`config.mk`:
```
export PLATFORM = asap7
export DESIGN_NAME = mem_port_arbiter
export DESIGN_NICKNAME = d
export VERILOG_FILES = /design/src/rtl/mem_arb_pkg.sv /design/src/rtl/arb_resp_slot.sv /design/src/rtl/mem_port_arbiter.sv
export SDC_FILE = /design/constraint.sdc
export NUM_CORES = 1
export LEC_CHECK = 0
export ABC_AREA = 1
export ABC_CLOCK_PERIOD_IN_PS = 410
export BUFFER_PORTS_ARGS = -buffer_cell BUFx3_ASAP7_75t_R
export CORE_MARGIN = 2
export CORE_UTILIZATION = 40
export CORNER = BC
export CTS_BUF_LIST = BUFx4_ASAP7_75t_R BUFx8_ASAP7_75t_R BUFx16f_ASAP7_75t_R
export DETAILED_ROUTE_END_ITERATION = 7
export HOLD_SLACK_MARGIN = 10.0
export PLACE_DENSITY = 0.75
export SLEW_MARGIN = 5
export SYNTH_ARGS = -nofsm -noshare
export SYNTH_HDL_FRONTEND = slang
export SYNTH_HIERARCHICAL = 1
export SYNTH_MINIMUM_KEEP_SIZE = 0
export SYNTH_SLANG_ARGS = --single-unit
export TNS_END_PERCENT = 5
```
`constraint.sdc`:
```
# times in ps, capacitances in fF
create_clock -name clk -period 410 [get_ports clk]
set_input_delay 61.5 -clock clk [delete_from_list [all_inputs] [get_ports clk]]
set_output_delay 61.5 -clock clk [all_outputs]
set_load 1 [all_outputs]
```
`src/rtl/mem_arb_pkg.sv`:
```
// Shared definitions for the unified-memory port arbiter.
package mem_arb_pkg;

   // Load type the instruction fetch always issues (full word).
   localparam logic [2:0] LT_WORD = 3'b010;

   // Width of the instruction-fetch starvation counter.
   localparam int STARVE_W = 4;

   // Saturation value of the starvation counter.
   localparam logic [STARVE_W-1:0] STARVE_MAX = '1;

   // Which requester currently owns the memory port.
   typedef enum logic [1:0] {
      OWN_NONE = 2'd0,
      OWN_I    = 2'd1,
      OWN_D    = 2'd2
   } owner_e;

endpackage

```
`src/rtl/arb_resp_slot.sv`:
```
// One-entry response holding register for a single requester.
module arb_resp_slot #(
   parameter int DATA_WIDTH = 32
) (
   input  logic                  clk,
   input  logic                  rst,
   input  logic                  load,
   input  logic [DATA_WIDTH-1:0] load_data,
   input  logic                  rready,
   output logic                  rvalid,
   output logic [DATA_WIDTH-1:0] rdata
);

   // A new grant reloads the slot; otherwise a handshake empties it.
   always_ff @(posedge clk or posedge rst) begin
      if (rst) begin
         rvalid <= 1'b0;
         rdata  <= '0;
      end else if (load) begin
         rvalid <= 1'b1;
         rdata  <= load_data;
      end else if (rvalid && rready) begin
         rvalid <= 1'b0;
      end
   end

endmodule

```
`src/rtl/mem_port_arbiter.sv`:
```
// Shares the single memory data port between instruction fetch and load/store.
module mem_port_arbiter
   import mem_arb_pkg::*;
#(
   parameter int ADDR_WIDTH   = 32,
   parameter int DATA_WIDTH   = 32,
   parameter int STARVE_LIMIT = 4
) (
   input  logic                  clk,
   input  logic                  rst,
   input  logic                  i_req,
   input  logic [ADDR_WIDTH-1:0] i_addr,
   output logic                  i_gnt,
   output logic                  i_rvalid,
   output logic [DATA_WIDTH-1:0] i_rdata,
   input  logic                  i_rready,
   input  logic                  d_req,
   input  logic                  d_we,
   input  logic [ADDR_WIDTH-1:0] d_addr,
   input  logic [DATA_WIDTH-1:0] d_wdata,
   input  logic [3:0]            d_be,
   input  logic [2:0]            d_load_type,
   output logic                  d_gnt,
   output logic                  d_rvalid,
   output logic [DATA_WIDTH-1:0] d_rdata,
   input  logic                  d_rready,
   output logic [ADDR_WIDTH-1:0] m_addr,
   output logic [DATA_WIDTH-1:0] m_wdata,
   output logic [3:0]            m_be,
   output logic [2:0]            m_load_type,
   output logic                  m_we,
   output logic                  m_re,
   input  logic [DATA_WIDTH-1:0] m_rdata
);

   owner_e                owner;
   logic                  i_elig;
   logic                  d_elig;
   logic                  starved;
   logic [STARVE_W-1:0]   starve_cnt;
   logic [ADDR_WIDTH-1:0] addr_q;
   logic [DATA_WIDTH-1:0] wdata_q;
   logic [2:0]            lt_q;
   logic [DATA_WIDTH-1:0] d_load_data;

   // A port can take the memory if its slot is empty or is being drained now.
   assign i_elig  = i_req && (!i_rvalid || i_rready);
   assign d_elig  = d_req && (!d_rvalid || d_rready);
   assign starved = (starve_cnt >= STARVE_W'(STARVE_LIMIT));

   // Data wins ties until fetch has waited too long; nothing is granted in reset.
   always_comb begin
      owner = OWN_NONE;
      if (rst) begin
         owner = OWN_NONE;
      end else if (d_elig && i_elig) begin
         owner = starved ? OWN_I : OWN_D;
      end else if (d_elig) begin
         owner = OWN_D;
      end else if (i_elig) begin
         owner = OWN_I;
      end
   end

   assign i_gnt = (owner == OWN_I);
   assign d_gnt = (owner == OWN_D);

   // Memory-side mux; idle cycles keep the last address, data and load type.
   always_comb begin
      m_addr      = addr_q;
      m_wdata     = wdata_q;
      m_load_type = lt_q;
      m_be        = 4'h0;
      m_we        = 1'b0;
      m_re        = 1'b0;
      case (owner)
         OWN_I: begin
            m_addr      = i_addr;
            m_load_type = LT_WORD;
            m_re        = 1'b1;
         end
         OWN_D: begin
            m_addr      = d_addr;
            m_wdata     = d_wdata;
            m_load_type = d_load_type;
            m_we        = d_we;
            m_re        = !d_we;
            m_be        = d_we ? d_be : 4'h0;
         end
         default: begin
         end
      endcase
   end

   // Remember the last granted address, write data and load type for idle cycles.
   always_ff @(posedge clk or posedge rst) begin
      if (rst) begin
         addr_q  <= '0;
         wdata_q <= '0;
         lt_q    <= 3'b000;
      end else if (owner != OWN_NONE) begin
         addr_q  <= m_addr;
         wdata_q <= m_wdata;
         lt_q    <= m_load_type;
      end
   end

   // Count consecutive cycles fetch was eligible but lost, saturating at the top.
   always_ff @(posedge clk or posedge rst) begin
      if (rst) begin
         starve_cnt <= '0;
      end else if (!i_req || i_gnt) begin
         starve_cnt <= '0;
      end else if (i_elig && (starve_cnt != STARVE_MAX)) begin
         starve_cnt <= starve_cnt + 1'b1;
      end
   end

   // A granted write returns zero as its acknowledgement.
   assign d_load_data = d_we ? '0 : m_rdata;

   arb_resp_slot #(
      .DATA_WIDTH (DATA_WIDTH)
   ) u_i_slot (
      .clk       (clk),
      .rst       (rst),
      .load      (i_gnt),
      .load_data (m_rdata),
      .rready    (i_rready),
      .rvalid    (i_rvalid),
      .rdata     (i_rdata)
   );

   arb_resp_slot #(
      .DATA_WIDTH (DATA_WIDTH)
   ) u_d_slot (
      .clk       (clk),
      .rst       (rst),
      .load      (d_gnt),
      .load_data (d_load_data),
      .rready    (d_rready),
      .rvalid    (d_rvalid),
      .rdata     (d_rdata)
   );

endmodule
```
==> run metrics, run 1 <==
outcome finished, final reports clean; Layout area overhead 46.1%; Clk pin slew, worst setup/hold paths 11 ps; adder-cell share of the synthesized area 0; clk sink count 137; Detail Placement HPWL 2250 µm; sw frac 0.312; register area 51.9 µm²; peak supply drop 4.67 mV; Die Ht 21.0 µm; FP Rows 62; XOR/XNOR Fraction of Synth Area 0; Lkg Pwr 0.0888 µW; Synth Warn # 34; max-slew violations 0; layout cell share with drive strength beyond 1 0.421; placed instance count 1,280; Critical Path AT 326 ps; Total Routing Usage GR 0.0849; most frequent cells in the layout 293 x BUFx3, 216 x BUFx2, 137 x DFFASRHQNx1, 137 x TIEHIx1; Setup TNS 0 ps; Fin Hold WS 13.2 ps; PwrDens about 11,000 nW/µm²; post-route clock period utilization 0.944; DRC Markers 0; Clk pwr share 0.372; Die ar. 442 µm²; chip width 21.0 µm; crit start category flip-flop; # fillers ~1,400; routed len/inst 2.02 µm; slew at the pin with the worst max-slew slack ~240 ps; CTS root buf BUFx4; grt total ovfl 0; Boundary Pins around 280; first-pass GRT wire length between 4000 and 5000 µm; final instance area 169 µm²; ant diodes 0; Syn Std Cell Area 116 µm²; relative slew slack 0.256; CP endpoint kind output pin; area of the multi-input gates 54.1 µm²; Core Box Area 284 µm²; Hold Fails Final Rpt 0; drt initial violations 200; Net Switching 564 µW; MaxCap Viol Count 0; Num CTS Buffers 17; post-synthesis sequential area ratio 0.448; final layout net count roughly 1,500; TritonCTS clock tree built; Crit Path Category reg2out; Initial Util 0.408; PortBufs ~280; Data required, critical path 349 ps; pin count of the biggest net entering global routing ~70; Setup Buffers After CTS 0; Skew-Pair Late Insertion Delay 79 ps; hold crit path type in2reg; internal power 1240 µW; GP Congestion around 0.57; largest family of logic cells by synthesized area simple AND/OR/NAND/NOR gates; Fmax roughly 2600 MHz; final wirelength 3090 µm; Mapped Cells 768; fraction of the mapped netlist area in simple logic gates 0.319; RSZ-0062 raised after global routing no; Max FO, Critical Path 32; DR vias 9,182; Final setup viols 0; Yosys reg bits 137; post-layout minimum cycle time 387 ps; CTS max path bufs 2; Post-DP Area 147 µm²; register share of total power 0.324; ANT nets after route 0; Yosys cell types 18; Syn Area/Cell 0.151 µm²; number of H-tree levels 4; final cell count without fillers roughly 1,500; Comb power frac 0.304; TritonRoute pass-1 iters 3; compound-cell area share of the yosys netlist 0.147; via-per-instance ratio 6.01; skew final 5.49 ps; commonest non-fill, non-tap cell in the layout BUFx3; number of global-route vias before repair 8,722
[stage by stage]
| step | total power [µW] | setup WS (ps) | utilization |
|---|---|---|---|
| 4_1_cts | 1820 | 34.7 | 0.596 |
| 3_3_place_gp | 1080 | 98.5 | 0.517 |
| 6_report | 1810 | 23.0 | 0.596 |
| 2_1_floorplan | 870 | 66.0 | - |
| 5_1_grt | 1870 | 19.5 | 0.596 |
| 3_5_place_dp | 1080 | 97.8 | 0.517 |
[worst paths after layout]
path | cells after the start | from | slack (ps) | to
worst max-delay path | 8 | u_d_slot/rvalid | 23 | m_addr[16]
worst min-delay path | 4 | i_req | 13 | starve_cnt[0]
worst max register to register | 9 | u_d_slot/rvalid | 124 | u_d_slot/rdata[27]
worst min register to register | 1 | u_d_slot/rdata[25] | 39 | u_d_slot/rdata[25]
max in group asynchronous | 2 | rst | 314 | u_d_slot/rdata[13]
min in group asynchronous | 3 | rst | 21 | addr_q[9]
[synth_stat cells (all sizes together)]
library cell    n  area [µm²]
NAND3         115        18.4
INV           117        5.12
BUF            42        4.64
DFFASRHQN     137        51.9
AO21            6       0.525
OR3             1      0.0875
NOR3            2       0.321
NOR2           45        3.94
OAI21          71        8.28
NAND2         120        10.8
AND2           38        3.32
AOI21          71        8.28
TIEHI           3       0.131
[state kept, by name (all words and copies together) (netlist names)]
register	flops
addr_q	32
u_d_slot/rdata	32
u_i_slot/rdata	32
wdata_q	32
starve_cnt	4
lt_q	3
u_d_slot/rvalid	1
u_i_slot/rvalid	1
[layer usage]
metal | vias up | GRT usage | wire [µm]
M1 | 3528 | - | -
M2 | 4893 | 0.169 | 1040
M3 | 579 | 0.169 | 1460
M4 | 178 | 0.0497 | 396
M5 | 4 | 0.0297 | 189
M6 | 0 | 0 | 0
M7 | - | 0 | 0
[cell families after synthesis]
kind of cell / after synthesis
compound gates: 148
buf+inv: 159
flops: 137
other cells: 3
simple gates: 321
[area by class of cell]
cell class,instances,share of cell area
tie,137,0.0354
clock inverter,11,0.00517
tap,124,0.0214
clock buffer,21,0.0342
inverter,117,0.0304
multi-input combinational,469,0.320
timing repair buffer,512,0.247
sequential,137,0.307
[critical path, stage by stage, from the launching register on]
cell,delay [ps]
DFFASRHQNx1,45
INVx1,17
INVx1,9
OAI21x1,16
NOR2x1,17
BUFx3,42
NAND3x1,46
NAND3x1,12
BUFx3,16
[power by group through the flow]
stage / Clock, µW / Combinational [µW] / Sequential (µW)
final: 673 / 550 / 586
after global routing: 704 / 578 / 590
after CTS: 682 / 553 / 586
after detailed placement: 0 / 491 / 594
after global placement: 0 / 487 / 592
after floorplan: 0 / 283 / 587
[repair_timing]
action | in CTS | in global routing
hold buffers | 215 | 1
setup endpoints to repair | 0 | 0
hold endpoints to repair | 134 | 1
resized for setup | 0 | 0
(Power assumes the default switching activity.)
==> inputs of run 2 (changes only) <==
Settings changed: RECOVER_POWER set to 100.
==> run 2 against run 1 <==
  * Final cell count is the same
  * Sequential cell count unchanged
  * Setup slack better by 7.4 ps
  * Clock-buffer cell count unchanged
==> run metrics, run 2 (synthesized netlist as in run 1, its figures left out) <==
Final Power 1770 µW (-2.0%); CP endpoint kind output pin; final wirelength 3090 µm (about the same); PwrDens 10,600 nW/µm² (-0.62%); Core Box Area 284 µm² (unchanged); Max FO, Critical Path 32 (unchanged); DRC Markers 0 (unchanged); Skew-Pair Late Insertion Delay 79 ps (about the same); drt initial violations 184 (-8.0%); GP Congestion 0.571 (unchanged); via-per-instance ratio 6.00 (-0.13%); max-slew violations 0 (unchanged); TritonCTS clock tree built; Lkg Pwr 0.0851 µW (-4.2%); hold crit path type in2reg; crit start category flip-flop; number of H-tree levels 4 (unchanged); post-route clock period utilization 0.926 (-0.0181); Final setup viols 0 (unchanged); grt total ovfl 0 (unchanged); Clk pin slew, worst setup/hold paths 10 ps (about the same); DR vias 9,170 (-0.13%); Net Switching 560 µW (-0.72%); Crit Path Category reg2out; TritonRoute pass-1 iters 4 (+1); ANT nets after route 0 (unchanged); layout cell share with drive strength beyond 1 0.420 (-0.00142); Initial Util 0.408 (unchanged); most frequent cells in the layout 364 x BUFx2, 147 x BUFx3, 137 x DFFASRHQNx1, 137 x TIEHIx1, 116 x INVx1; Data required, critical path 349 ps (about the same); Boundary Pins 283 (unchanged); relative slew slack 0.243 (-0.0126); Setup TNS 0 ps (unchanged); ant diodes 0 (unchanged); Layout area overhead 44.1%; post-layout minimum cycle time 380 ps (-7.43 ps); Detail Placement HPWL 2250 µm (unchanged); register share of total power 0.331 (+0.007); Setup Buffers After CTS 0 (unchanged); first-pass GRT wire length 4740 µm (unchanged); routed len/inst 2.02 µm (about the same); clk sink count 137 (unchanged); Num CTS Buffers 17 (unchanged); RSZ-0062 raised after global routing no; final layout net count 1,533 (unchanged); chip width 21.0 µm (unchanged); commonest non-fill, non-tap cell in the layout BUFx2; outcome finished, final reports clean; number of global-route vias before repair 8,722 (unchanged); Fin Hold WS 13.4 ps (+0.246 ps); Fmax 2630 MHz (+2.0%); Hold Fails Final Rpt 0 (unchanged); slew at the pin with the worst max-slew slack 242 ps (+4.04 ps); sw frac 0.316 (+0.00406); pin count of the biggest net entering global routing 72 (unchanged); internal power 1210 µW (-2.6%); Die ar. 442 µm² (unchanged); FP Rows 62 (unchanged); Clk pwr share 0.380 (+0.008); peak supply drop 4.91 mV (+5.2%); Die Ht 21.0 µm (unchanged); Total Routing Usage GR 0.0849 (unchanged); CTS max path bufs 2 (unchanged); Critical Path AT 318 ps (-7 ps); CTS root buf BUFx4; MaxCap Viol Count 0 (unchanged); Comb power frac 0.290 (-0.014); # fillers 1,482 (+6.7%); skew final 5.53 ps (+0.0376 ps); PortBufs 282 (unchanged)
## run 2: cell count changes in the layout (fill, tap and decap cells not counted)
cell     before  now
BUFx2       216  364
BUFx3       293  147
BUFx6f        3    1
INVx1       115  116
INVx2         5    4
NAND2x1     114  115
NAND2x2       6    5
## run 2: what timing repair did
action / 4_1_cts / 5_1_grt
endpoints found under the hold margin: 134 / 1
endpoints found under the setup margin: 0 / 0
hold buffers: 215 / 1
gates resized for setup: 0 / 0
## run 2: critical path, cell delays in order (launching register included)
cell and delay, ps:
DFFASRHQNx1 45, INVx1 17, INVx1 9, OAI21x1 16
NOR2x1 14, BUFx3 41, NAND3x1 44, NAND3x1 10
BUFx2 17
## run 2: path summary, 6_finish.rpt
kind	end	from	slack, ps	cells after the start
worst min register to register	u_d_slot/rdata[25]	u_d_slot/rdata[25]	39	1
worst min-delay path	starve_cnt[0]	i_req	13	4
min in group asynchronous	u_d_slot/rvalid	rst	38	2
worst max register to register	u_d_slot/rdata[14]	u_d_slot/rvalid	54	9
max in group asynchronous	wdata_q[16]	rst	281	3
worst max-delay path	m_addr[6]	u_d_slot/rvalid	30	8
## run 2: power groups by stage
stage	sequential, µW	combinational [µW]	clock [µW]
after detailed placement	594	491	0
after floorplan	587	283	0
final	586	514	673
after global routing	591	542	704
after CTS	586	553	682
after global placement	592	487	0
## run 2: stage by stage
stage | instances | utilization | cell area, µm² | setup slack (ps)
floorplan | 902 | - | 122 | 66.0
global placement | 1280 | 0.517 | 147 | 98.5
detailed placement | 1280 | 0.517 | 147 | 97.8
CTS | 1527 | 0.596 | 169 | 34.7
global route | 1528 | 0.588 | 167 | 18.5
finish | 1528 | 0.588 | 167 | 30.4
## run 2: per-layer routing
metal,part of all wire,up-vias,global-route usage,wire [µm]
M7,0,-,0,0
M6,0,0,0,0
M5,0.061,4,0.0297,187
M4,0.13,178,0.0497,395
M3,0.47,566,0.169,1460
M2,0.34,4894,0.169,1040
M1,-,3528,-,-
## run 2: area by class of cell
cell class	count	area, µm²	share of cell area
tie cells	137	5.99	0.0359
inverters	117	5.13	0.0307
multi-input cells	469	54.0	0.324
repair buffers	512	39.5	0.237
clock inverters	11	0.875	0.00524
flip-flops and latches	137	51.9	0.311
clock buffers	21	5.79	0.0347
well taps	124	3.62	0.0217
==> inputs of run 3 (changes only) <==
Settings changed: PLACE_DENSITY 0.75 to 0.65.
==> run 3 against run 2 <==
  * Clock-buffer cell count down 2
  * Hold slack better by 0.27 ps
  * Critical path type unchanged
  * Critical endpoint unchanged
  * Design area up 0.65%
  * First-iteration DRC count down 26%
==> run metrics, run 3 (synthesized netlist as in run 1, its figures left out) <==
outcome finished, final reports clean; Num CTS Buffers 17 (unchanged); Core Box Area 284 µm² (unchanged); post-route clock period utilization 0.945 (+0.0195); final cell count without fillers 1,531 (+0.20%); TritonCTS clock tree built; sw frac 0.324 (+0.00816); Lkg Pwr 0.0855 µW (+0.49%); number of global-route vias before repair 8,743 (+0.24%); Clk pin slew, worst setup/hold paths 11 ps (about the same); number of H-tree levels 4 (unchanged); hold crit path type in2reg; DRC Markers 0 (unchanged); Skew-Pair Late Insertion Delay 78 ps (about the same); Initial Util 0.408 (unchanged); M3 WL post-DR 1410 µm (-3.4%); Setup Buffers After CTS 0 (unchanged); Boundary Pins 283 (unchanged); PostCTS Resize Cnt 0 (unchanged); Net Switching 580 µW (+3.5%); slowest CP cell NOR2x1; commonest non-fill, non-tap cell in the layout BUFx2; placed instance count 1,281 (+0.078%); Detail Placement HPWL 2230 µm (-0.91%); clk sink count 137 (unchanged); Hold Fails Final Rpt 0 (unchanged); Critical Path AT 326 ps (+8 ps); ant diodes 0 (unchanged); GP Congestion 0.560 (-2.0%); post-layout minimum cycle time 388 ps (+7.99 ps); DR vias 8,964 (-2.2%); Comb power frac 0.285 (-0.005); RSZ-0062 raised after global routing no; routed len/inst 1.96 µm (-3.2%); Most common cell on crit path NAND2x1; Crit path max-delay family simple AND/OR/NAND/NOR gates; drt initial violations 137 (-26%); slowest stage delay, CP 48 ps (+3 ps); Crit Path Category reg2out; register share of total power 0.326 (-0.005); Final setup viols 0 (unchanged); Setup TNS 0 ps (unchanged); Max FO, Critical Path 18 (-44%); pin count of the biggest net entering global routing 65 (-9.7%); Fmax 2580 MHz (-2.1%); relative slew slack 0.282 (+0.0383); final instance area 168 µm² (+0.65%); CTS root buf BUFx4; Data required, critical path 349 ps (about the same); slew at the pin with the worst max-slew slack 230 ps (-12.3 ps); final wirelength 3000 µm (-3.0%); CTS max path bufs 2 (unchanged); Die ar. 442 µm² (unchanged); chip width 21.0 µm (unchanged); Cell Chain, Critical Path INVx1 -> AOI21x1 -> NAND2x1 -> NOR2x1 -> BUFx6f -> NAND2x1 -> NAND3x1 -> BUFx2; ANT nets after route 0 (unchanged); final worst slack 22.4 ps (-7.99 ps); CP endpoint kind output pin; skew final 4.86 ps (-0.670 ps); MaxCap Viol Count 0 (unchanged); peak supply drop 4.26 mV (-13%); Die Ht 21.0 µm (unchanged); Layout area overhead 45.0%; Setup WS pre-CTS 94.6 ps (-3.20 ps); max-slew violations 0 (unchanged); most frequent cells in the layout 367 x BUFx2, 146 x BUFx3, 137 x DFFASRHQNx1, 137 x TIEHIx1, 117 x INVx1; first-pass GRT wire length 4680 µm (-1.2%); FP Rows 62 (unchanged); WP buf/inv 3 (-1); final layout net count 1,536 (+0.20%); via-per-instance ratio 5.85 (-2.4%); TritonRoute pass-1 iters 4 (unchanged); internal power 1210 µW (-0.28%); Post-DP Area 147 µm² (about the same); layout cell share with drive strength beyond 1 0.419 (about the same); Clk pwr share 0.388 (+0.008); PortBufs 282 (unchanged); crit start category flip-flop; PwrDens 10,700 nW/µm² (+0.28%); grt total ovfl 0 (unchanged); Total Routing Usage GR 0.0834 (-0.00150); M2 wire length 1060 µm (+1.1%); Routed M4 length 346 µm (-12%)
[run 3: timing repair]
| item | in CTS | in global routing |
|---|---|---|
| setup endpoints to repair | 0 | 0 |
| hold buffers | 218 | 0 |
| endpoints found under the hold margin | 146 | 0 |
[run 3: layer usage]
layer,global-route usage,share of wire,up-vias
M7,0,0,-
M5,0.0308,0.060,2
M2,0.169,0.35,4760
M3,0.165,0.47,485
M6,0,0,0
M4,0.0459,0.12,183
M1,-,-,3534
[run 3: per-stage QoR]
step,hold WS [ps],power [µW],utilization
floorplan,36.9,870,-
global placement,38.2,1080,0.518
detailed placement,38.5,1080,0.518
CTS,11.8,1840,0.600
global route,11.7,1850,0.592
finish,13.7,1790,0.592
[run 3: final cells by class]
class / count / area [µm²]
clock buffer: 19 / 5.58
tie: 137 / 5.99
inverter: 117 / 5.12
multi-input combinational: 469 / 54.0
sequential: 137 / 51.9
clock inverter: 13 / 1.95
timing repair buffer: 515 / 39.8
fill: 1610 / 116
tap: 124 / 3.62
[run 3: worst paths after layout]
kind	start	to	slack [ps]	cells after the start
setup / recovery	u_i_slot/rvalid	m_addr[6]	22	8
hold reg to reg	u_d_slot/rdata[1]	u_d_slot/rdata[1]	39	1
setup reg to reg	u_d_slot/rvalid	u_d_slot/rdata[15]	89	9
max in group asynchronous	rst	addr_q[1]	258	5
hold / removal	i_req	starve_cnt[0]	14	4
min in group asynchronous	rst	addr_q[26]	39	4
[run 3: power by group through the flow]
stage                     Sequential, µW  Combinational, µW  Clock, µW
after global routing                 589                541        722
after global placement               592                490          0
final                                584                510        695
after floorplan                      587                283          0
after CTS                            585                553        703
after detailed placement             593                491          0
[run 3: tightest hold or removal path, stage by stage]
cell,delay (ps)
BUFx2,11
BUFx3,13
OAI21x1,6
NOR3x1,10
